Note: the PDK is modified. The flow below ran on IHP SG13G2 with a modified .lib file, in which the cells' delays, pin capacitances and power were randomly rescaled. The results are therefore not those of the original IHP SG13G2. The other PDK files (.lef, .gds, wire RC) are unchanged.

[src/rtl/road_scroll_ctrl_if.sv]
// Game-logic <-> road scroll scheduler signal bundle.
// master = game logic side, slave = road_scroll_ctrl.
interface road_scroll_ctrl_if;
  logic [1:0] level;
  logic       run;
  logic       crash;
  logic       frame_start;
  logic [9:0] scroll_offset;
  logic       step_pulse;
  logic [1:0] level_active;
  logic [1:0] state;

  modport master (
    output level, run, crash, frame_start,
    input  scroll_offset, step_pulse, level_active, state
  );

  modport slave (
    input  level, run, crash, frame_start,
    output scroll_offset, step_pulse, level_active, state
  );
endinterface

[src/rtl/road_scroll_ctrl.sv]
// Road scroll scheduler: prescaled timebase, level-dependent step divider, RUN/BRAKE/HALT FSM.
// All outputs registered (1 clk after the deciding input); no backpressure, scroll_offset published only on frame_start.
module road_scroll_ctrl #(
  parameter int CLK_HZ      = 100000000,
  parameter int BASE_HZ     = 500,
  parameter int STEP        = 8,
  parameter int PERIOD      = 96,
  parameter int BRAKE_DIV   = 8,
  parameter int BRAKE_STEPS = 4
) (
  input  logic                clk,
  input  logic                reset_n,
  road_scroll_ctrl_if.slave   bus
);

  typedef enum logic [1:0] {
    IDLE  = 2'd0,
    RUN   = 2'd1,
    BRAKE = 2'd2,
    HALT  = 2'd3
  } state_t;

  localparam int PRESC_N = CLK_HZ / BASE_HZ;
  localparam int PW      = (PRESC_N > 1) ? $clog2(PRESC_N) : 1;
  localparam int DIV_MAX = (BRAKE_DIV > 6) ? BRAKE_DIV : 6;
  localparam int DW      = $clog2(DIV_MAX + 1);
  localparam int BW      = (BRAKE_STEPS > 1) ? $clog2(BRAKE_STEPS) : 1;

  localparam logic [PW-1:0] PRESC_LAST = PW'(PRESC_N - 1);
  localparam logic [BW-1:0] BRAKE_LAST = BW'(BRAKE_STEPS - 1);
  localparam logic [10:0]   STEP_W     = 11'(STEP);
  localparam logic [10:0]   PERIOD_W   = 11'(PERIOD);

  state_t        state_q, state_d;
  logic [PW-1:0] presc_q, presc_d;
  logic [DW-1:0] div_q, div_d;
  logic [BW-1:0] brake_cnt_q, brake_cnt_d;
  logic [9:0]    off_q, off_d;
  logic [9:0]    scroll_offset_q, scroll_offset_d;
  logic          step_pulse_q, step_pulse_d;
  logic [1:0]    level_active_q, level_active_d;

  logic          moving;
  logic          base_tick;
  logic [DW-1:0] div_lim;
  logic          div_done;
  logic          step;
  logic [10:0]   off_sum;

  always_comb begin
    state_d         = state_q;
    presc_d         = presc_q;
    div_d           = div_q;
    brake_cnt_d     = brake_cnt_q;
    off_d           = off_q;
    scroll_offset_d = scroll_offset_q;
    step_pulse_d    = 1'b0;
    level_active_d  = level_active_q;
    step            = 1'b0;
    off_sum         = {1'b0, off_q} + STEP_W;

    moving    = (state_q == RUN) || (state_q == BRAKE);
    base_tick = moving && (presc_q == PRESC_LAST);

    // Divider limit is DIV-1; >= keeps a level drop from stranding a larger count.
    if (state_q == BRAKE) begin
      div_lim = DW'(BRAKE_DIV - 1);
    end else begin
      case (level_active_q)
        2'd0:    div_lim = DW'(5);
        2'd1:    div_lim = DW'(3);
        2'd2:    div_lim = DW'(1);
        default: div_lim = DW'(0);
      endcase
    end
    div_done = (div_q >= div_lim);

    if (moving) begin
      presc_d = base_tick ? '0 : presc_q + PW'(1);
    end
    if (base_tick) begin
      div_d = div_done ? '0 : div_q + DW'(1);
    end

    case (state_q)
      IDLE: begin
        if (bus.run && !bus.crash) state_d = RUN;
      end
      RUN: begin
        if (bus.crash) begin
          state_d = HALT;
        end else if (!bus.run) begin
          state_d     = BRAKE;
          brake_cnt_d = '0;
          div_d       = '0;
        end else begin
          step = base_tick && div_done;
        end
      end
      BRAKE: begin
        if (bus.crash) begin
          state_d = HALT;
        end else if (bus.run) begin
          state_d = RUN;
          div_d   = '0;
        end else if (base_tick && div_done) begin
          step = 1'b1;
          if (brake_cnt_q == BRAKE_LAST) begin
            state_d = IDLE;
          end else begin
            brake_cnt_d = brake_cnt_q + BW'(1);
          end
        end
      end
      default: begin
        if (!bus.crash && !bus.run) state_d = IDLE;
      end
    endcase

    // Stopped states keep the timebase parked so a restart sees a full DIV period.
    if ((state_d == IDLE) || (state_d == HALT)) begin
      presc_d = '0;
      div_d   = '0;
    end

    if (step) begin
      step_pulse_d = 1'b1;
      off_d        = (off_sum >= PERIOD_W) ? 10'(off_sum - PERIOD_W) : off_sum[9:0];
    end

    // off_q is the pre-step value, so a coincident step is not published until next frame.
    if (bus.frame_start) begin
      scroll_offset_d = off_q;
      level_active_d  = bus.level;
    end
  end

  always_ff @(posedge clk or negedge reset_n) begin
    if (!reset_n) begin
      state_q         <= IDLE;
      presc_q         <= '0;
      div_q           <= '0;
      brake_cnt_q     <= '0;
      off_q           <= '0;
      scroll_offset_q <= '0;
      step_pulse_q    <= 1'b0;
      level_active_q  <= 2'd0;
    end else begin
      state_q         <= state_d;
      presc_q         <= presc_d;
      div_q           <= div_d;
      brake_cnt_q     <= brake_cnt_d;
      off_q           <= off_d;
      scroll_offset_q <= scroll_offset_d;
      step_pulse_q    <= step_pulse_d;
      level_active_q  <= level_active_d;
    end
  end

  assign bus.scroll_offset = scroll_offset_q;
  assign bus.step_pulse    = step_pulse_q;
  assign bus.level_active  = level_active_q;
  assign bus.state         = state_q;

endmodule
[src/flat_wrapper.sv]
// flat-port wrapper written by rule: the top's interface ports become plain ports
module road_scroll_ctrl_flat 
#(
  parameter int CLK_HZ      = 100000000,
  parameter int BASE_HZ     = 500,
  parameter int STEP        = 8,
  parameter int PERIOD      = 96,
  parameter int BRAKE_DIV   = 8,
  parameter int BRAKE_STEPS = 4
)
  (clk, reset_n, bus_level, bus_run, bus_crash, bus_frame_start, bus_scroll_offset, bus_step_pulse, bus_level_active, bus_state);
  road_scroll_ctrl_if bus_i ();
  input  logic clk;
  input  logic reset_n;
  input wire logic [$bits(bus_i.level)-1:0] bus_level;
  input wire logic [$bits(bus_i.run)-1:0] bus_run;
  input wire logic [$bits(bus_i.crash)-1:0] bus_crash;
  input wire logic [$bits(bus_i.frame_start)-1:0] bus_frame_start;
  output wire logic [$bits(bus_i.scroll_offset)-1:0] bus_scroll_offset;
  output wire logic [$bits(bus_i.step_pulse)-1:0] bus_step_pulse;
  output wire logic [$bits(bus_i.level_active)-1:0] bus_level_active;
  output wire logic [$bits(bus_i.state)-1:0] bus_state;
  assign bus_i.level = bus_level;
  assign bus_i.run = bus_run;
  assign bus_i.crash = bus_crash;
  assign bus_i.frame_start = bus_frame_start;
  assign bus_scroll_offset = bus_i.scroll_offset;
  assign bus_step_pulse = bus_i.step_pulse;
  assign bus_level_active = bus_i.level_active;
  assign bus_state = bus_i.state;
  road_scroll_ctrl #(.CLK_HZ(CLK_HZ), .BASE_HZ(BASE_HZ), .STEP(STEP), .PERIOD(PERIOD), .BRAKE_DIV(BRAKE_DIV), .BRAKE_STEPS(BRAKE_STEPS)) u_core (.clk(clk), .reset_n(reset_n), .bus(bus_i));
endmodule
[config.mk]
export PLATFORM = ihp-sg13g2
export DESIGN_NAME = road_scroll_ctrl_flat
export DESIGN_NICKNAME = d
export VERILOG_FILES = /design/src/rtl/road_scroll_ctrl_if.sv /design/src/rtl/road_scroll_ctrl.sv /design/src/flat_wrapper.sv
export SDC_FILE = /design/constraint.sdc
export NUM_CORES = 1
export LEC_CHECK = 0
export ABC_AREA = 1
export BUFFER_PORTS_ARGS = -buffer_cell sg13g2_buf_1
export CAP_MARGIN = 0
export CORE_AREA = 20 20 100 119
export CTS_BUF_LIST = sg13g2_buf_8
export CTS_CLUSTER_DIAMETER = 50
export DETAILED_ROUTE_END_ITERATION = 7
export DIE_AREA = 0 0 120 139
export LIB_FILES = /design/modified/sg13g2_stdcell_typ_1p20V_25C.lib
export PLACE_DENSITY_LB_ADDON = 0.1
export SYNTH_ARGS = -nofsm -noshare
export SYNTH_HDL_FRONTEND = slang
export SYNTH_SLANG_ARGS = --single-unit
[constraint.sdc]
create_clock -name clk -period 1.3 [get_ports clk]
set_clock_uncertainty 0.15 [all_clocks]
set_input_delay 0.26 -clock clk [delete_from_list [all_inputs] [get_ports clk]]
set_output_delay 0.26 -clock clk [all_outputs]
set_load 0.01 [all_outputs]
[ihp-sg13g2_excerpts/config.mk]
# From ihp-sg13g2/config.mk (excerpt)
# A value set with ?= is a default, which the design's own settings replace.
export DONT_USE_CELLS += \
sg13g2_lgcp_1 \
sg13g2_sighold \
sg13g2_slgcp_1 \
sg13g2_dfrbp_2
export MIN_ROUTING_LAYER    ?= Metal2
export MAX_ROUTING_LAYER    ?= Metal5
[ihp-sg13g2_excerpts/tech.lef]
# From ihp-sg13g2/lef/sg13g2_tech.lef (excerpt)
LAYER Metal2
  TYPE ROUTING ;
  DIRECTION VERTICAL ;
  PITCH 0.48 ;
  WIDTH 0.20 ;
END Metal2
LAYER Metal3
  TYPE ROUTING ;
  DIRECTION HORIZONTAL ;
  PITCH 0.42 ;
  WIDTH 0.20 ;
END Metal3
LAYER Metal4
  TYPE ROUTING ;
  DIRECTION VERTICAL ;
  PITCH 0.48 ;
  WIDTH 0.20 ;
END Metal4
LAYER Metal5
  TYPE ROUTING ;
  DIRECTION HORIZONTAL ;
  PITCH 0.42 ;
  WIDTH 0.20 ;
END Metal5
# From ihp-sg13g2/lef/sg13g2_stdcell.lef (excerpt)
SITE CoreSite
  CLASS CORE ;
  SIZE 0.48 BY 3.78 ;
END CoreSite
[ihp-sg13g2_excerpts/setRC.tcl]
# From ihp-sg13g2/setRC.tcl (excerpt)
# Resistance in kohm and capacitance in pF, per um of wire. Final timing uses extracted values instead.
set_layer_rc -layer Metal2 -resistance 2.53519E-03 -capacitance 1.69121E-04
set_layer_rc -layer Metal3 -resistance 1.54329E-03 -capacitance 1.82832E-04
set_layer_rc -layer Metal4 -resistance 6.31424E-04 -capacitance 1.66454E-04
set_layer_rc -layer Metal5 -resistance 6.84051E-04 -capacitance 8.57431E-05
set_wire_rc -signal -resistance 2.07259E-03 -capacitance 1.73072E-04
set_wire_rc -clock -resistance 2.48603E-03 -capacitance 1.44812E-04
[ihp-sg13g2_excerpts/modified/cells.lib]
/* Modified .lib (not the original IHP SG13G2 values) */
/* An excerpt, not the whole library; the values are the modified ones that the flow read. It holds,
   for a selection of cell families, the type with the most instances after synthesis of run 1. Some
   cells of the worst setup path after synthesis of run 1 are included. Some of that path's arcs
   have their delay table, with only the index points near the path's slews and loads. Further
   tables are examples, with their first few index points only. Other cells, attributes and tables
   are omitted. */
/* /design/modified/sg13g2_stdcell_typ_1p20V_25C.lib (modified) */
library (sg13g2_stdcell_typ_1p20V_25C) {
  delay_model : table_lookup;
  capacitive_load_unit (1,pf);
  leakage_power_unit : "1pW";
  time_unit : "1ns";
  voltage_unit : "1V";
  nom_voltage : 1.2;
  power_lut_template (POWER_7x7ds1) {
    variable_1 : input_transition_time;
    variable_2 : total_output_net_capacitance;
  }
  lu_table_template (TIMING_DELAY_7x7ds1) {
    variable_1 : input_net_transition;
    variable_2 : total_output_net_capacitance;
  }
  power_lut_template (passive_POWER_7x1ds1) {
    variable_1 : input_transition_time;
  }
  cell (sg13g2_a21oi_1) {
    area : 9.072;
    cell_leakage_power : 95.0159;
    pin (Y) {
      direction : "output";
      function : "!((A1*A2)+B1)";
      timing () {
        related_pin : "A1";
        timing_sense : negative_unate;
        timing_type : combinational;
        cell_rise (TIMING_DELAY_7x7ds1) {
          index_1 ("0.0186, 0.0966");
          index_2 ("0.001, 0.0234");
          values ( \
            "0.0586378, 0.223379", \
            "0.0908097, 0.263952" \
          );
        }
      }
    }
    pin (A1) {
      direction : "input";
      capacitance : 0.00298378;
    }
    pin (A2) {
      direction : "input";
      capacitance : 0.003019;
    }
    pin (B1) {
      direction : "input";
      capacitance : 0.00284951;
    }
  }
  cell (sg13g2_and2_1) {
    area : 9.072;
    pin (X) {
      direction : "output";
      function : "(A*B)";
      timing () {
        related_pin : "A";
        timing_sense : positive_unate;
        timing_type : combinational;
        cell_rise (TIMING_DELAY_7x7ds1) {
          index_1 ("0.0186, 0.0966");
          index_2 ("0.001, 0.0234, 0.039");
          values ( \
            "0.0974573, 0.198571, 0.262814", \
            "0.144776, 0.24732, 0.311452" \
          );
        }
      }
    }
    pin (A) {
      direction : "input";
      capacitance : 0.00226288;
    }
    pin (B) {
      direction : "input";
      capacitance : 0.00225715;
    }
  }
  cell (sg13g2_and3_1) {
    area : 12.7008;
    cell_leakage_power : 92.3971;
    pin (X) {
      direction : "output";
      function : "(A*B*C)";
    }
    pin (A) {
      direction : "input";
      capacitance : 0.00225679;
    }
    pin (B) {
      direction : "input";
      capacitance : 0.00223782;
    }
    pin (C) {
      direction : "input";
      capacitance : 0.00224501;
    }
  }
  cell (sg13g2_buf_1) {
    area : 7.2576;
    cell_leakage_power : 65.087;
    pin (X) {
      direction : "output";
      function : "A";
      timing () {
        related_pin : "A";
        timing_sense : positive_unate;
        timing_type : combinational;
        cell_rise (TIMING_DELAY_7x7ds1) {
          index_1 ("0.0186, 0.0966, 0.174");
          index_2 ("0.001, 0.0234, 0.039");
          values ( \
            "0.0740543, 0.171819, 0.236748", \
            "0.123632, 0.22235, 0.287384", \
            "0.154644, 0.254461, 0.319371" \
          );
        }
      }
    }
    pin (A) {
      direction : "input";
      capacitance : 0.00205968;
    }
  }
  cell (sg13g2_dfrbpq_1) {
    area : 48.9888;
    cell_leakage_power : 352.256;
    pin (Q) {
      direction : "output";
      function : "IQ";
      timing () {
        related_pin : "CLK";
        timing_sense : non_unate;
        timing_type : rising_edge;
        cell_rise (TIMING_DELAY_7x7ds1) {
          index_1 ("0.0186, 0.0966");
          index_2 ("0.0234, 0.039");
          values ( \
            "0.223772, 0.267521", \
            "0.262299, 0.306165" \
          );
        }
      }
    }
    pin (CLK) {
      direction : "input";
      capacitance : 0.00254811;
      internal_power () {
        rise_power (passive_POWER_7x1ds1) {
          index_1 ("0.0186, 0.0966");
          values ( \
            "0.0148027, 0.0142851" \
          );
        }
      }
    }
    pin (D) {
      direction : "input";
      capacitance : 0.00130605;
    }
    pin (RESET_B) {
      direction : "input";
      capacitance : 0.00467973;
    }
    ff (IQ,IQN) {
      clear : "RESET_B'";
      clocked_on : "CLK";
      next_state : "D";
    }
  }
  cell (sg13g2_inv_1) {
    area : 5.4432;
    cell_leakage_power : 61.1131;
    pin (Y) {
      direction : "output";
      function : "!(A)";
    }
    pin (A) {
      direction : "input";
      capacitance : 0.0026954;
    }
  }
  cell (sg13g2_inv_2) {
    area : 7.2576;
    pin (Y) {
      direction : "output";
      function : "!(A)";
      timing () {
        related_pin : "A";
        timing_sense : negative_unate;
        timing_type : combinational;
        cell_fall (TIMING_DELAY_7x7ds1) {
          index_1 ("0.0966, 0.174");
          index_2 ("0.001, 0.0468, 0.078");
          values ( \
            "0.0561177, 0.192288, 0.254266", \
            "0.070458, 0.247952, 0.320804" \
          );
        }
      }
    }
    pin (A) {
      direction : "input";
      capacitance : 0.00533439;
    }
  }
  cell (sg13g2_mux2_1) {
    area : 18.144;
    cell_leakage_power : 169.974;
    pin (X) {
      direction : "output";
      function : "(!S*A0)+(S*A1)";
      timing () {
        related_pin : "A0";
        timing_sense : positive_unate;
        timing_type : combinational;
        cell_rise (TIMING_DELAY_7x7ds1) {
          index_1 ("0.0186, 0.0966, 0.174");
          index_2 ("0.001, 0.0234");
          values ( \
            "0.0878716, 0.166418", \
            "0.127371, 0.206288", \
            "0.154251, 0.234161" \
          );
        }
      }
    }
    pin (A0) {
      direction : "input";
      capacitance : 0.00280836;
    }
    pin (A1) {
      direction : "input";
      capacitance : 0.00291346;
    }
    pin (S) {
      direction : "input";
      capacitance : 0.00510081;
    }
  }
  cell (sg13g2_nand2_1) {
    area : 7.2576;
    cell_leakage_power : 51.1847;
    pin (Y) {
      direction : "output";
      function : "!(A*B)";
      internal_power () {
        related_pin : "B";
        rise_power (POWER_7x7ds1) {
          index_1 ("0.0186, 0.0966, 0.174");
          index_2 ("0.001, 0.0234");
          values ( \
            "0.00189897, 0.0020426", \
            "0.00175046, 0.00191008", \
            "0.00186371, 0.00185004" \
          );
        }
      }
    }
    pin (A) {
      direction : "input";
      capacitance : 0.00202015;
    }
    pin (B) {
      direction : "input";
      capacitance : 0.00208468;
    }
  }
  cell (sg13g2_nand3_1) {
    area : 9.072;
    pin (Y) {
      direction : "output";
      function : "!(A*B*C)";
      timing () {
        related_pin : "A";
        timing_sense : negative_unate;
        timing_type : combinational;
        cell_fall (TIMING_DELAY_7x7ds1) {
          index_1 ("0.0186, 0.0966");
          index_2 ("0.001, 0.0234");
          values ( \
            "0.0408545, 0.167626", \
            "0.0645612, 0.201885" \
          );
        }
      }
    }
    pin (A) {
      direction : "input";
      capacitance : 0.00201584;
    }
    pin (B) {
      direction : "input";
      capacitance : 0.00210664;
    }
    pin (C) {
      direction : "input";
      capacitance : 0.00208542;
    }
  }
  cell (sg13g2_nor2_1) {
    area : 7.2576;
    cell_leakage_power : 46.4372;
    pin (Y) {
      direction : "output";
      function : "!(A+B)";
      internal_power () {
        related_pin : "B";
        rise_power (POWER_7x7ds1) {
          index_1 ("0.0186, 0.0966, 0.174");
          index_2 ("0.001, 0.0234, 0.039");
          values ( \
            "0.00276967, 0.00328771, 0.00329082", \
            "0.00266624, 0.00297364, 0.00301768", \
            "0.0028573, 0.00294622, 0.00296983" \
          );
        }
      }
    }
    pin (A) {
      direction : "input";
      capacitance : 0.00297987;
    }
    pin (B) {
      direction : "input";
      capacitance : 0.00286068;
    }
  }
  cell (sg13g2_nor3_1) {
    area : 9.072;
    pin (Y) {
      direction : "output";
      function : "!(A+B+C)";
      timing () {
        related_pin : "C";
        timing_sense : negative_unate;
        timing_type : combinational;
        cell_rise (TIMING_DELAY_7x7ds1) {
          index_1 ("0.0186, 0.0966");
          index_2 ("0.001, 0.0234");
          values ( \
            "0.0527712, 0.245667", \
            "0.0767309, 0.273907" \
          );
        }
      }
    }
    pin (A) {
      direction : "input";
      capacitance : 0.00295076;
    }
    pin (B) {
      direction : "input";
      capacitance : 0.00296181;
    }
    pin (C) {
      direction : "input";
      capacitance : 0.00284078;
    }
  }
  cell (sg13g2_o21ai_1) {
    area : 9.072;
    cell_leakage_power : 75.984;
    pin (Y) {
      direction : "output";
      function : "!((A1+A2)*B1)";
      timing () {
        related_pin : "A2";
        timing_sense : negative_unate;
        timing_type : combinational;
        cell_rise (TIMING_DELAY_7x7ds1) {
          index_1 ("0.0186, 0.0966");
          index_2 ("0.001, 0.0234");
          values ( \
            "0.057899, 0.2142", \
            "0.0870184, 0.249472" \
          );
        }
      }
    }
    pin (A1) {
      direction : "input";
      capacitance : 0.00269724;
    }
    pin (A2) {
      direction : "input";
      capacitance : 0.00267248;
    }
    pin (B1) {
      direction : "input";
      capacitance : 0.0025677;
    }
  }
  cell (sg13g2_tielo) {
    area : 7.2576;
    cell_leakage_power : 34.1303;
    pin (L_LO) {
      direction : "output";
      function : "0";
    }
  }
  cell (sg13g2_xnor2_1) {
    area : 14.5152;
    cell_leakage_power : 175.29;
    pin (Y) {
      direction : "output";
      function : "!(A^B)";
      timing () {
        related_pin : "A";
        timing_sense : non_unate;
        timing_type : combinational;
        cell_rise (TIMING_DELAY_7x7ds1) {
          index_1 ("0.0186, 0.0966, 0.174");
          index_2 ("0.001, 0.0234, 0.039");
          values ( \
            "0.0723468, 0.247932, 0.367542", \
            "0.108977, 0.290715, 0.410809", \
            "0.131733, 0.327668, 0.448799" \
          );
        }
      }
    }
    pin (A) {
      direction : "input";
      capacitance : 0.00404769;
    }
    pin (B) {
      direction : "input";
      capacitance : 0.00366358;
    }
  }
}
(results with the modified .lib)
-- Word level (Yosys, flattened, before mapping)
Index checks and enable logic that the tools add are counted.
- register bits: 49
- bits of input ports: 7
- output and inout port bits: 15
- word-level logic and storage cells: 79
- add/subtract/negate cells: 5
- order comparisons: 2
- equality and inequality tests: 13
- mux-type cells: 37
- reduce and logical (&&, ||, !) cells: 14
- operators with widths (kind ; number):
    2-to-1 mux 18 bit ; 3
    2-to-1 mux 2 bit ; 14
    2-to-1 mux 4 bit ; 7
    adder 18 x 1 -> 18 bit, second input constant ; 1
    == test 18 bit, second input constant ; 1
    inequality test 2 bit, second input constant ; 6
    adder 10 x 4 -> 11 bit, second input constant ; 1
    >= comparator 11 x 7 -> 1 bit, second input constant ; 1
    2-to-1 mux 10 bit ; 1
    subtractor 10 x 7 -> 10 bit, second input constant ; 1
    one-hot mux 3 bit (3 select lines) ; 1
    == test 2 bit, second input constant ; 4
    one-hot mux 4 bit (2 select lines) ; 1
    AND reduction 7 bit ; 1
    logical NOT 2 bit ; 3
    2-to-1 mux 1 bit ; 6
    one-hot mux 2 bit (3 select lines) ; 1
    adder 4 x 1 -> 4 bit, second input constant ; 1
    == test 2 x 1 -> 1 bit, second input constant ; 2
    >= comparator 4 x 3 -> 1 bit ; 1
    logical AND 1 bit ; 4
    one-hot mux 2 bit (2 select lines) ; 1
    nonzero test 2 bit ; 2
    2-to-1 mux 3 bit ; 1
    4 further kinds ; 6

-- Logic depth before layout (Yosys ltp)
Gate-level depths: netlist of run 1.
- word-level depth: 12
- depth in mapped cells: 16
- mapped depth without buffers: 16

-- Least setup slack after synthesis of run 1
Ideal clock, no wire load.
- path kind: flip-flop to flip-flop
- start: register u_core.state_q[1], in the netlist u_core.bus.state[1]
- end: register u_core.off_q[8]
- arrival: 1.122 ns
- slack: -0.100 ns
- cell stages (with the launch flop): 11
- path buffers: 0
- cells stage by stage: dfrbpq_1 -> inv_2 -> nor2_1 -> nor2_1 -> nor3_1 -> and2_1 -> nand3_1 -> inv_1 -> and3_1 -> nand2_1 -> o21ai_1
- word-level cells in the longest chain between the ends: 8
- ends and longest elaborated chain (item ; line ; text):
    start: declaration ; road_scroll_ctrl.sv:34 ; state_t state_q, state_d;
    start signal: assignment ; road_scroll_ctrl.sv:149 ; state_q <= state_d;
    == test 2 bit or == test 2 x 1 -> 1 bit (tied branches) ; road_scroll_ctrl.sv:62, road_scroll_ctrl.sv:66, road_scroll_ctrl.sv:85 ;
    2-to-1 mux 3 bit or logical OR 1 bit (tied branches) ; road_scroll_ctrl.sv:66, road_scroll_ctrl.sv:62 ;
    >= comparator 4 x 3 -> 1 bit or logical AND 1 bit (tied branches) ; road_scroll_ctrl.sv:76, road_scroll_ctrl.sv:63 ;
    logical AND 1 bit ; road_scroll_ctrl.sv:97, road_scroll_ctrl.sv:106 ;
    2-to-1 mux 1 bit ; road_scroll_ctrl.sv:106 ; end else if (base_tick && div_done) begin
    2-to-1 mux 1 bit ; road_scroll_ctrl.sv:103 ; end else if (bus.run) begin
    2-to-1 mux 1 bit ; road_scroll_ctrl.sv:101 ; if (bus.crash) begin
    one-hot mux 1 bit (2 select lines) (*) ; road_scroll_ctrl.sv:85 ; case (state_q)
    end signal: assignment ; road_scroll_ctrl.sv:144 ; off_q <= '0;
    end signal: assignment ; road_scroll_ctrl.sv:153 ; off_q <= off_d;
    end: declaration ; road_scroll_ctrl.sv:38 ; logic [9:0] off_q, off_d;
Every way passes the cells marked *; elsewhere a longest branch is shown, timed or not.
A chain may end at the register's enable or synchronous reset.

-- Worst setup path in the final report of run 1
- start: register u_core.presc_q[0]
- end: register u_core.presc_q[16]
- word-level cells in the longest chain between the ends: 10
- ends and longest elaborated chain (item ; line ; text):
    start: declaration ; road_scroll_ctrl.sv:35 ; logic [PW-1:0] presc_q, presc_d;
    start signal: assignment ; road_scroll_ctrl.sv:150 ; presc_q <= presc_d;
    == test 18 bit ; road_scroll_ctrl.sv:63 ; base_tick = moving && (presc_q == PRESC_LAST);
    logical AND 1 bit ; road_scroll_ctrl.sv:63 ;
    logical AND 1 bit ; road_scroll_ctrl.sv:106 ;
    2-to-1 mux 2 bit ; road_scroll_ctrl.sv:106 ;
    2-to-1 mux 2 bit ; road_scroll_ctrl.sv:103 ;
    2-to-1 mux 2 bit ; road_scroll_ctrl.sv:101 ;
    one-hot mux 2 bit (3 select lines) ; road_scroll_ctrl.sv:85 ;
    == test 2 bit or logical NOT 2 bit (tied branches) ; road_scroll_ctrl.sv:121 ; if ((state_d == IDLE) || (state_d == HALT)) begin
    logical OR 1 bit ; road_scroll_ctrl.sv:121 ;
    2-to-1 mux 18 bit or nonzero test 2 bit (tied branches) ; n/a ;
Several ways; a longest one is shown, not always the timed one. The select of a mux whose other input is x is not followed.

-- Cells and area after synthesis of run 1, for the excerpt's cell types
- instances and area (cell ; number ; area of all instances (um2)):
    nor2_1 ; 45 ; 326.6
    nand2_1 ; 44 ; 319.3
    dfrbpq_1 ; 43 ; 2106.5
    inv_1 ; 31 ; 168.7
    nand3_1 ; 15 ; 136.1
    o21ai_1 ; 13 ; 117.9
    a21oi_1 ; 11 ; 99.8
    nor3_1 ; 9 ; 81.6
    xnor2_1 ; 7 ; 101.6
    buf_1 ; 6 ; 43.5
    mux2_1 ; 4 ; 72.6
    and3_1 ; 3 ; 38.1
    and2_1 ; 2 ; 18.1
    inv_2 ; 2 ; 14.5
    tielo ; 1 ; 7.3
    types not in the excerpt (12) ; 31 ; 348.4
    total ; 267 ; 4000.8

-- Cell delays on the worst setup path before layout of run 1
Ideal clock, no wire load.
- path kind: flip-flop to flip-flop
- launch clock arrival: 0.0000 ns
- arc by arc (cell ; timing arc ; edges ; input slew (ns) ; fanout ; output load (pF) ; cell delay (ns)):
    dfrbpq_1 ; CLK to Q ; rise to rise ; 0.0000 ; 5 ; 0.0235 ; 0.2149
    inv_2 ; A to Y ; rise to fall ; 0.1046 ; 3 ; 0.0085 ; 0.0806
    nor2_1 ; B to Y ; fall to rise ; 0.0552 ; 3 ; 0.0072 ; 0.0809
    nor2_1 ; A to Y ; rise to fall ; 0.0795 ; 2 ; 0.0056 ; 0.0570
    nor3_1 ; C to Y ; fall to rise ; 0.0380 ; 1 ; 0.0023 ; 0.0697
    and2_1 ; A to X ; rise to rise ; 0.0686 ; 2 ; 0.0049 ; 0.1454
    nand3_1 ; A to Y ; rise to fall ; 0.0516 ; 3 ; 0.0087 ; 0.0958
    inv_1 ; A to Y ; fall to rise ; 0.0947 ; 2 ; 0.0051 ; 0.0905
    and3_1 ; A to X ; rise to rise ; 0.0717 ; 1 ; 0.0020 ; 0.1692
    nand2_1 ; A to Y ; rise to fall ; 0.0436 ; 2 ; 0.0047 ; 0.0502
    o21ai_1 ; A2 to Y ; fall to rise ; 0.0404 ; 1 ; 0.0013 ; 0.0682
- arrival: 1.1223 ns
- data required time: 1.0223 ns
- slack: -0.1000 ns

(results with the modified .lib)
==> results of run 1 <==
[cells in the mapped netlist]
master / n
a21o_1: 2
nand2_2: 4
a21oi_1: 11
nor3_2: 1
inv_2: 2
nand4_1: 2
tielo: 1
mux2_1: 4
and3_1: 3
nor3_1: 9
nor2b_2: 1
and2_1: 2
o21ai_1: 13
inv_4: 1
nand2_1: 44
nand3b_1: 2
inv_1: 31
buf_4: 1
nand3_1: 15
nand2b_1: 3
nor2b_1: 7
xnor2_1: 7
nor2_2: 4
nor2_1: 45
buf_1: 6
xor2_1: 3
dfrbpq_1: 43
[flip-flops by register name, indices dropped and copies added (netlist names)]
register and flops:
u_core.bus.step_pulse 1, u_core.div_q 4, u_core.off_q 7, u_core.bus.level_active 2
u_core.brake_cnt_q 2, u_core.presc_q 18, u_core.bus.state 2, u_core.bus.scroll_offset 7
[metal layers]
metal | wire [µm] | track usage [%] | share of wire [%]
Metal5 | 0 | 0 | 0
Metal4 | 158 | 0 | 2.2
Metal3 | 2627 | 8.680 | 37
Metal2 | 4344 | 17.85 | 61
[power by group through the flow]
| stage | logic (µW) | clock network, µW | registers [µW] |
|---|---|---|---|
| detailed placement | 331 | 0 | 2570 |
| global placement | 323 | 0 | 2560 |
| CTS | 359 | 852 | 2540 |
| finish | 364 | 843 | 2540 |
| floorplan | 178 | 0 | 2570 |
| global route | 408 | 906 | 2540 |
[kinds of logic (layout without fill, tap and decap cells)]
logic type	after synthesis	after routing	synth area share, %
other cells	1	3	0.1814
flops	43	43	52.65
simple gates	142	142	29.34
mux	4	4	1.814
buf+inv	41	144	6.304
compound gates	26	26	6.077
xor+xnor	10	10	3.628
[per-stage QoR]
step / setup slack, ps / hold slack (ps) / area [µm²]
after global placement: -303.0 / 139.3 / 4756
final: -269.3 / 23.24 / 5184
after detailed placement: -352.3 / 144.2 / 4756
after global routing: -391.1 / 18.95 / 5184
after floorplan: -84.93 / 123.3 / 4070
after CTS: -282.8 / 10.37 / 5142
[how the worst min path moves through the flow]
stage,to
final,u_core.bus.level_active[0]$_DFFE_PN0P_
after global routing,u_core.bus.level_active[0]$_DFFE_PN0P_
after CTS,u_core.bus.level_active[0]$_DFFE_PN0P_
after detailed placement,u_core.bus.scroll_offset[4]$_DFFE_PN0P_
after global placement,u_core.bus.scroll_offset[7]$_DFFE_PN0P_
after floorplan,u_core.presc_q[17]$_DFFE_PN0P_
[what timing repair did]
action,in CTS,in global routing
resized for setup,28,8
endpoints found under the setup margin,32,32
pin swaps,14,14
setup buffers,5,2
[worst max-delay path, cell delays in order (launching register included)]
cell and delay (ps):
dfrbpq_1 200, nand2_2 60, nor2_2 60, nand4_1 210, nor2_2 100, nand4_1 130
nor2_2 90, nand2_2 50, nor2_2 70, nand3_1 140, nor2_1 80, nor2b_1 40
nor2_1 50, nor2_1 30
[layout make-up]
class | count | area (µm²) | share of cell area, %
Clock buffer | 9 | 212.3 | 4.095
Clock inverter | 5 | 27.22 | 0.5250
Inverter | 34 | 205.0 | 3.955
Multi-Input combinational cell | 182 | 1798 | 34.69
Sequential cell | 43 | 2112 | 40.74
Tie cell | 3 | 21.77 | 0.4200
Timing Repair Buffer | 96 | 807.4 | 15.58
[layout by cell type (no fill, tap or decap), drive strengths merged]
cell type  Yosys  final
nor2b          8      8
xor2           3      3
xnor2          7      7
tielo          1      3
inv           34     39
nor3          10     10
nor2          49     49
nand2b         3      3
o21ai         13     13
nand3b         2      2
nand2         48     48
and3           3      3
nand3         15     15
buf            7    105
dfrbpq        43     43
mux2           4      4
a21oi         11     11
nand4          2      2
and2           2      2
a21o           2      2
==> results.txt, run 1 <==
----------------------------------------------------
[Run status]
  Outcome ... finished, violations left
  Failing checks ... setup timing

[STA]
  Final sum of negative setup slack ... -6393 ps
  Setup repair after global routing missed its margin ... true
  Final setup margin ... -269.3 ps
  Fraction of the cycle the final worst path needs ... 120.7%
  Final Max Tran Viols ... 0
  Count of final setup violators ... 32
  Pins over their fanout limit ... 0
  Post-layout min period ... 1569 ps
  Hold Fails Final Rpt ... 0
  Actual transition at the worst max-transition pin ... 229.0 ps
  Worst slew slack as a fraction of its limit ... 90.87%
  Maximum clock frequency ... about 640 MHz

[CTS]
  Cts-stage hold buffer count ... 0
  TritonCTS Sinks ... 43
  Clock tree from TritonCTS ... done
  CTS root buf ... buf_8
  Number of buffers on the longest clock path ... 2
  Clock latency on the worst-skew pair ... 270 ps
  Clock-pin slew on the worst setup and hold paths ... roughly 50 ps
  Clock buffers created by TritonCTS ... 9
  Count of H-tree levels built during CTS ... 3

[Final layout]
  Utilization after layout ... 68.84%
  Final-stage net count ... 376
  Number of standard cells in the final layout excluding fillers ... 372
  Proportion of layout cells with a drive suffix above 1 ... 21.24%
  Layout overhead on the synthesized area ... 29.57%
  Filler cell count ... roughly 380
  Antenna Diode Count ... 0

[Die]
  Floorplan core area ... 7530 µm²
  Die area ... about 17000 µm²
  Starting density of the core ... 53.13%
  I/O pin count ... 22
  Horiz. Die Dim ... about 120 µm
  Die span in y ... ~140 µm
  # rows ... 25
  Tapcells ... 0

[Logic synthesis]
  Netlist cell types ... 27
  Area of the mapped netlist ... 4001 µm²
  Top-area cell type share of the netlist area ... 52.65%
  Post-synthesis area per instance ... 14.98 µm²
  Gate count after technology mapping ... 267
  Share of synthesized area occupied by flip-flops and latches ... 52.65%
  Cell taking the most area after synthesis ... dfrbpq_1
  Syn. warnings ... 1
  Number of storage elements in the synthesis netlist ... 43
  Largest cells by area after synthesis ... dfrbpq_1 53%, nor2_1 8.2%, nand2_1 8.0%, inv_1 4.2%, nand3_1 3.4%

[Routing]
  Routed vias ... 1960
  Post-DR wirelength/cell ... 19.16 µm
  Count of nets left with antenna violations after detail routing ... 0
  Drc violations ... 0
  Drt total wl ... 7129 µm
  Vias per std cell ... 5.269
  First DRT Iteration DRCs ... between 70 and 80
  DR pass1 iterations ... 4

[Global routing]
  Overall global routing resource usage ... 6.368%
  Largest net degree at the start of global routing ... 9
  Vias in the first global route ... 1934
  Antenna violations before repair ... 0
  Wire length of the first global-routing pass ... 11690 µm
  Total gr overflow ... 0

[Power and ir drop]
  Power after layout ... 3748 µW
  Register share of total power ... between 60 and 70%
  Combinational share of power ... 9.7%
  Switching Power ... between 500 and 600 µW
  Part of the total power dissipated in the clock network ... between 20% and 30%
  Largest vdd supply drop ... 4.789 mV
  Leakage power ... around 0.11 µW
  Pint ... 3184 µW
  Power density over the cells ... 723.0 nW/µm²
  Sw frac ... about 15%

[Hold path]
  Worst hold-check path type ... in -> reg
  Worst hold start ... bus_level[0]
  Hold Path Cell Cnt ... 3

[Place]
  GPL Wtd Cong ... 0.4822
  HPWL Detailed ... between 5000 and 6000 µm
  Cell total after placement ... 351
  Port Buffer Count ... 18

[Setup path]
  Worst setup path endpoint ... u_core.presc_q[16]$_DFFE_PN0P_
  Reg-to-reg slack, setup ... -270 ps
  Critical Path Source ... u_core.presc_q[0]$_DFFE_PN0P_
  Crit path capture type ... register
  Worst EP required ... between 1000 and 1500 ps
  Maximum fanout encountered on the critical timing path ... 4
  Critical path startpoint category ... register
  R2R Path End ... u_core.presc_q[16]$_DFFE_PN0P_
  R2R Path Start ... u_core.presc_q[0]$_DFFE_PN0P_
  Depth of the worst register-to-register path ... 13
  Critical path start-end classification ... reg -> reg
  Arrival time of data at the critical path endpoint ... 1580 ps

[Job]
  Max-cap violation count ... 0

----------------------------------------------------
No activity file was read; power rests on OpenSTA's default activity.
==> run 2, diff against run 1 <==
ABC_AREA = default   (was 1)
CORE_AREA = 20 20 101 120   (was 20 20 100 119)
DIE_AREA = 0 0 121 140   (was 0 0 120 139)
(results with the modified .lib)
==> run 2 against run 1 <==
- the flow still finishes with violations (setup timing)
- global-route usage fell by 0.30 points
- synthesized cell count is 9.4% lower
- cell count is 2.2% lower
- first-iteration DRC count grew 68%
- core utilization up 2.2 points
- critical endpoint is now u_core.off_q[6]$_DFFE_PN0P_
- largest power group unchanged
==> results.txt, run 2 <==
----------------------------------------------------
[Run status]
  Outcome ... finished, violations left
  Failing checks ... setup timing

[STA]
  Worst slew slack as a fraction of its limit ... 88.79%
  Hold Fails Final Rpt ... 0
  Fraction of the cycle the final worst path needs ... 124.4%
  Post-layout min period ... ~1600 ps
  Actual transition at the worst max-transition pin ... 281.2 ps
  Pins over their fanout limit ... 0
  Setup repair after global routing missed its margin ... true
  Final Max Tran Viols ... 0
  Final sum of negative setup slack ... -6327 ps
  Worst slack on hold paths ... roughly 57 ps
  Count of final setup violators ... 32
  Maximum clock frequency ... between 600 and 700 MHz
  Final setup margin ... -317.5 ps

[CTS]
  Clock tree from TritonCTS ... done
  CTS root buf ... buf_8
  TritonCTS Sinks ... 43
  Count of H-tree levels built during CTS ... 3
  Clock buffers created by TritonCTS ... 9
  Number of buffers on the longest clock path ... 2
  Clock-pin slew on the worst setup and hold paths ... about 50 ps
  Clock latency on the worst-skew pair ... 260 ps

[Routing]
  Post-DR wirelength/cell ... 19.93 µm
  Drt total wl ... 7253 µm
  Routed vias ... roughly 2000
  Vias per std cell ... ~5.6
  DR pass1 iterations ... 4
  Count of nets left with antenna violations after detail routing ... 0
  First DRT Iteration DRCs ... 124
  Drc violations ... 0

[Die]
  Tapcells ... 0
  Floorplan core area ... 7620 µm²
  Die area ... about 17000 µm²
  I/O pin count ... 22
  Horiz. Die Dim ... 121 µm
  Starting density of the core ... a little over half
  # rows ... 25
  Die span in y ... 140 µm

[Logic synthesis]
  Most instantiated library cell after synthesis ... dfrbpq_1
  Top-area cell type share of the netlist area ... 51.74%
  Netlist cell types ... 31
  Syn. warnings ... 1
  Post-synthesis area per instance ... between 15 and 20 µm²
  Gate count after technology mapping ... 242
  Area of the mapped netlist ... 4072 µm²
  Cell taking the most area after synthesis ... dfrbpq_1
  Share of synthesized area occupied by flip-flops and latches ... 51.74%
  Largest cells by area after synthesis ... dfrbpq_1 52%, nor2_1 5.3%, mux2_1 4.5%, xor2_1 3.6%, a21oi_1 3.3%
  Number of storage elements in the synthesis netlist ... between 40 and 50
  Most used standard cells in the synthesized netlist ... 43 x dfrbpq_1, 30 x nor2_1, 15 x a21oi_1, 15 x nand2_1, 13 x o21ai_1
  Most used DFF post-synth ... dfrbpq_1

[Global routing]
  Largest net degree at the start of global routing ... 9
  Overall global routing resource usage ... 6.066%
  Total gr overflow ... 0
  Wire length of the first global-routing pass ... 11570 µm
  Vias in the first global route ... 1976
  Antenna violations before repair ... 0

[Setup path]
  Critical Path Source ... u_core.presc_q[15]$_DFFE_PN0P_
  Buffers and inverters on the worst path ... 0
  Critical path startpoint category ... register
  Levels on crit path ... 6
  Worst EP required ... 1290 ps
  Arrival time of data at the critical path endpoint ... 1610 ps
  Crit path capture type ... register
  Depth of the worst register-to-register path ... 6
  Family with the most delay on the worst path ... simple AND/OR/NAND/NOR gates
  CP max-delay cell ... or4_1
  Maximum fanout encountered on the critical timing path ... 5
  Critical path start-end classification ... reg -> reg
  Delay of the slowest critical-path stage ... roughly 340 ps
  Cell Chain, Critical Path ... or4_1 > a21oi_2 > and3_1 > and4_1 > nor2b_1 > o21ai_1
  R2R Path Start ... u_core.presc_q[15]$_DFFE_PN0P_

[Final layout]
  Most used cells in the layout excluding fill and tap cells ... 91 x buf_1, 38 x dfrbpq_1, 29 x nor2_1, 20 x buf_8, 19 x inv_1
  Most common cell after layout, fill and taps aside ... buf_1
  Utilization after layout ... 71.07%
  Max reg flops ... 18
  Layout overhead on the synthesized area ... 33.02%
  Final-stage net count ... approximately 370
  Antenna Diode Count ... 0
  Largest reg by FF count ... u_core.presc_q
  Proportion of layout cells with a drive suffix above 1 ... between 10% and 20%

[Power and ir drop]
  Power density over the cells ... 653.4 nW/µm²
  Leakage power ... approximately 0.11 µW
  Largest vdd supply drop ... 8.901 mV

[Hold path]
  Worst hold start ... bus_level[0]
  Hold Path Cell Cnt ... 3
  Worst hold-check path type ... in -> reg

[Job]
  Max-cap violation count ... 0

[Place]
  Port Buffer Count ... 18
  Post-Place Worst Slack ... -312.0 ps
  HPWL Detailed ... 5536 µm
  GPL Wtd Cong ... about 0.47

----------------------------------------------------
## run 2: cell types whose count changed after synthesis, sizes merged, moves of 5 or more
| cell | change |
|---|---|
| nor4 | +8 |
| nor2 | -19 |
| nand2 | -32 |
| mux2 | +6 |
| a21oi | +5 |
| nor2b | -6 |
| nand2b | +7 |
| xor2 | +7 |
| inv | -22 |
## run 2: cells by family after synthesis
group / synth area share (%)
and+or+nand+nor: 24.20
DFF: 51.74
AOI/OAI and AO/OA: 9.356
buffers and inverters: 4.011
xor gates and xnor gates: 6.061
muxes: 4.456
other: 0.1783
## run 2: area by class of cell
class / count / area [µm²]
tie: 3 / 21.77
clock buffer: 9 / 212.3
inverter: 12 / 65.32
multi-input combinational: 175 / 1920
timing repair buffer: 115 / 1043
sequential: 43 / 2116
clock inverter: 7 / 38.10
fill: 362 / 2205
## run 2: where the power goes
group	internal, µW	switching, µW	total, µW
logic	155	133	288
clock network	519	326	845
registers	2390	11.0	2410
## run 2: final timing paths
check	to	slack, ps
worst max-delay path	u_core.off_q[6]$_DFFE_PN0P_	-320
worst min-delay path	u_core.bus.level_active[0]$_DFFE_PN0P_	60
worst max register to register	u_core.off_q[6]$_DFFE_PN0P_	-320
worst min register to register	u_core.div_q[3]$_DFF_PN0_	180
max in group asynchronous	u_core.presc_q[9]$_DFFE_PN0P_	440
min in group asynchronous	u_core.off_q[8]$_DFFE_PN0P_	260
## run 2: worst min-delay path, delay by kind of cell
kind	cells	cell delay, ps
AND/OR/NAND/NOR	1	50
AO/OA/AOI/OAI	1	40
buffers and inverters	1	90
## run 2: metrics by stage
step / total power [µW] / cells / instance area, µm²
floorplan: 2559 / 244 / 4204
global placement: 2657 / 333 / 4870
detailed placement: 2659 / 333 / 4870
CTS: 3505 / 355 / 5262
global route: 3625 / 364 / 5416
finish: 3539 / 364 / 5416
## run 2: metal layers
metal   routed length (µm)  track usage (%)  share of wire [%]
Metal2                4282            16.36                 59
Metal3                2796            8.747                 39
Metal4                 158                0                2.2
Metal5                  15                0               0.21
## run 2: timing repair
item	CTS	global route
pin swaps	14	15
hold buffers	0	0
resized for setup	22	18
setup endpoints to repair	34	34
cloned	0	0
setup buffers	10	11
==> run 3, diff against run 2 <==
CORE_AREA = 20 20 102 121   (was 20 20 101 120)
CTS_BUF_LIST = default   (was sg13g2_buf_8)
DIE_AREA = 0 0 122 141   (was 0 0 121 140)
RECOVER_POWER = 25   (was default)
(results with the modified .lib)
==> run 3 against run 2 <==
- sequential power about the same
- first-iteration DRC count increased by 7.3%
- sequential share of layout area decreased by 0.68 points
- setup slack got worse by 18 ps
- routed wire length increased by 6.6%
- combinational power increased by 7%
- maximum frequency decreased by 1.1%
- worst hold slack improved by 27 ps
- the flow still finishes with violations (setup timing)
- non-clock buffer count increased by 8
- via count increased by 0.79%
- register-to-register slack got worse by 20 ps
- highest routed layer is now Metal4
- largest cell class unchanged
- critical path type unchanged
- critical endpoint is now u_core.brake_cnt_q[0]$_DFFE_PN0P_
- die area increased by 1.5%
==> results.txt, run 3 (synthesis results as in run 2) <==
----------------------------------------------------
[Run status]
  Outcome ... finished, violations left
  Failing checks ... setup timing

[Die]
  Horiz. Die Dim ... 122 µm
  Die area ... 17200 µm²
  Die span in y ... 141 µm
  Floorplan core area ... 8020 µm²
  Tapcells ... 0
  Starting density of the core ... 50.77%
  I/O pin count ... 22
  # rows ... 26

[CTS]
  Clock tree from TritonCTS ... done
  Clock buffers created by TritonCTS ... 9
  Clock-pin slew on the worst setup and hold paths ... about 70 ps
  TritonCTS Sinks ... 43
  CTS root buf ... buf_4
  Count of H-tree levels built during CTS ... 3
  Number of buffers on the longest clock path ... 2
  Clock latency on the worst-skew pair ... 370 ps

[Final layout]
  Most common cell after layout, fill and taps aside ... buf_1
  Most used cells in the layout excluding fill and tap cells ... 102 x buf_1, 36 x dfrbpq_1, 20 x nor2_1, 17 x inv_1
  Filler cell count ... 389
  Number of standard cells in the final layout excluding fillers ... 372
  Final std cell area, no fill ... 5521 µm²
  Multi-input combinational cell area ... roughly 2000 µm²
  Layout overhead on the synthesized area ... 35.61%
  FF+latch area ... 2119 µm²
  Utilization after layout ... around 69%
  Max reg flops ... 18
  Antenna Diode Count ... 0
  Final-stage net count ... 374
  Largest reg by FF count ... u_core.presc_q
  Proportion of layout cells with a drive suffix above 1 ... 19.09%

[Place]
  Post-Place Worst Slack ... -370.9 ps
  Post-place instance area ... 4919 µm²
  GPL Wtd Cong ... 0.4909
  Port Buffer Count ... 18
  HPWL Detailed ... approximately 5700 µm
  Cell total after placement ... about 340

[Routing]
  Routed Metal3 length ... 2645 µm
  Count of nets left with antenna violations after detail routing ... 0
  Drc violations ... 0
  Post-DR wirelength/cell ... approximately 21 µm
  DR pass1 iterations ... 4
  Highest metal layer with signal wires ... Metal4
  Routed vias ... roughly 2000
  First DRT Iteration DRCs ... 133
  Wl on Metal2 ... between 4000 and 5000 µm
  Drt total wl ... 7735 µm
  Vias per std cell ... 5.478
  Routed wire length on Metal4 ... 152 µm

[Setup path]
  R2R Path End ... u_core.brake_cnt_q[0]$_DFFE_PN0P_
  Critical path start-end classification ... reg -> reg
  R2R Path Start ... u_core.presc_q[15]$_DFFE_PN0P_
  Depth of the worst register-to-register path ... 5
  Crit path capture type ... register
  Critical path startpoint category ... register
  Worst EP required ... 1360 ps
  Maximum fanout encountered on the critical timing path ... 3
  Critical Path Source ... u_core.presc_q[15]$_DFFE_PN0P_
  Arrival time of data at the critical path endpoint ... 1700 ps
  Reg-to-reg slack, setup ... -340 ps

[Global routing]
  Wire length of the first global-routing pass ... 12150 µm
  Antenna violations before repair ... 0
  Overall global routing resource usage ... 6.480%
  Largest net degree at the start of global routing ... 9
  Vias in the first global route ... a little under 2000
  Total gr overflow ... 0

[STA]
  Pins over their fanout limit ... 0
  Final Max Tran Viols ... 0
  Maximum clock frequency ... roughly 600 MHz
  Count of final setup violators ... 34
  Fraction of the cycle the final worst path needs ... 125.8%
  Worst slew slack as a fraction of its limit ... between 80 and 90%
  Hold Fails Final Rpt ... 0
  Post-layout min period ... approximately 1600 ps
  Final setup margin ... -335.7 ps
  Setup repair after global routing missed its margin ... true
  Actual transition at the worst max-transition pin ... 325.5 ps

[Power and ir drop]
  Largest vdd supply drop ... 5.190 mV
  Switching Power ... ~440 µW
  Part of the total power dissipated in the clock network ... 17.4%
  Leakage power ... ~0.12 µW
  Power density over the cells ... 592.5 nW/µm²
  Pint ... 2828 µW
  Combinational share of power ... 9.4%
  Sw frac ... around 14%
  Power after layout ... 3271 µW
  Register share of total power ... 73.2%

[Hold path]
  Worst hold start ... bus_frame_start
  Worst hold-check path type ... in -> reg
  WHS Endpoint ... u_core.bus.scroll_offset[4]$_DFFE_PN0P_
  Hold Path Cell Cnt ... 2

[Job]
  Max-cap violation count ... 0

----------------------------------------------------
## run 3: cell count changes in the layout (fill, tap and decap cells not counted), moves of 2 or more
cell,change
buf_1,+11
buf_8,-10
nor2_1,-9
nor2_2,+9
buf_4,+8
buf_2,-3
buf_16,+2
dfrbpq_1,-2
dfrbpq_2,+2
dlygate4sd3_1,+2
inv_1,-2
## run 3: power groups by stage
stage | Sequential, µW | Clock (µW) | Combinational (µW)
after CTS | 2390 | 597 | 281
after global placement | 2440 | 0 | 218
after detailed placement | 2440 | 0 | 220
final | 2400 | 569 | 307
after floorplan | 2440 | 0 | 121
after global routing | 2390 | 643 | 334
## run 3: routing by layer
metal   vias up  track usage, %
Metal1     1126               -
Metal5        -               0
Metal2      883           18.77
Metal3       29           8.117
Metal4        0          0.2466
## run 3: worst max-delay path by stage
| stage | to | slack (ps) |
|---|---|---|
| after floorplan | u_core.off_q[4]$_DFFE_PN0P_ | -410 |
| after global placement | u_core.off_q[6]$_DFFE_PN0P_ | -300 |
| after detailed placement | u_core.off_q[6]$_DFFE_PN0P_ | -370 |
| after CTS | u_core.off_q[8]$_DFFE_PN0P_ | -330 |
| after global routing | u_core.off_q[6]$_DFFE_PN0P_ | -400 |
| final | u_core.brake_cnt_q[0]$_DFFE_PN0P_ | -340 |
## run 3: per-stage QoR
stage	setup TNS [ps]	hold WS [ps]
3_3_place_gp	-6011	172.2
6_report	-7487	84.17
4_1_cts	-6036	73.60
5_1_grt	-9760	56.73
2_1_floorplan	-3147	139.1
3_5_place_dp	-6963	173.4
## run 3: layout make-up
class                   instances  share of cell area [%]
flip-flops and latches         43                   38.38
tie cells                       3                  0.3943
clock buffers                  11                   2.629
multi-input cells             175                   35.79
repair buffers                123                   21.13
inverters                      12                   1.183
clock inverters                 5                  0.4929
## run 3: what timing repair did
action	in CTS	in global routing
pin swaps	24	12
hold endpoints to repair	2	0
resized for setup	36	20
gates cloned	0	0
hold buffers	2	0
setup buffers	9	14
endpoints found under the setup margin	35	36
## run 3: critical path, cell delays in order (launching register included)
cell and delay [ps]:
dfrbpq_2 200, or4_1 330, a21oi_2 110, nand3_1 150
or4_1 350, a221oi_1 200
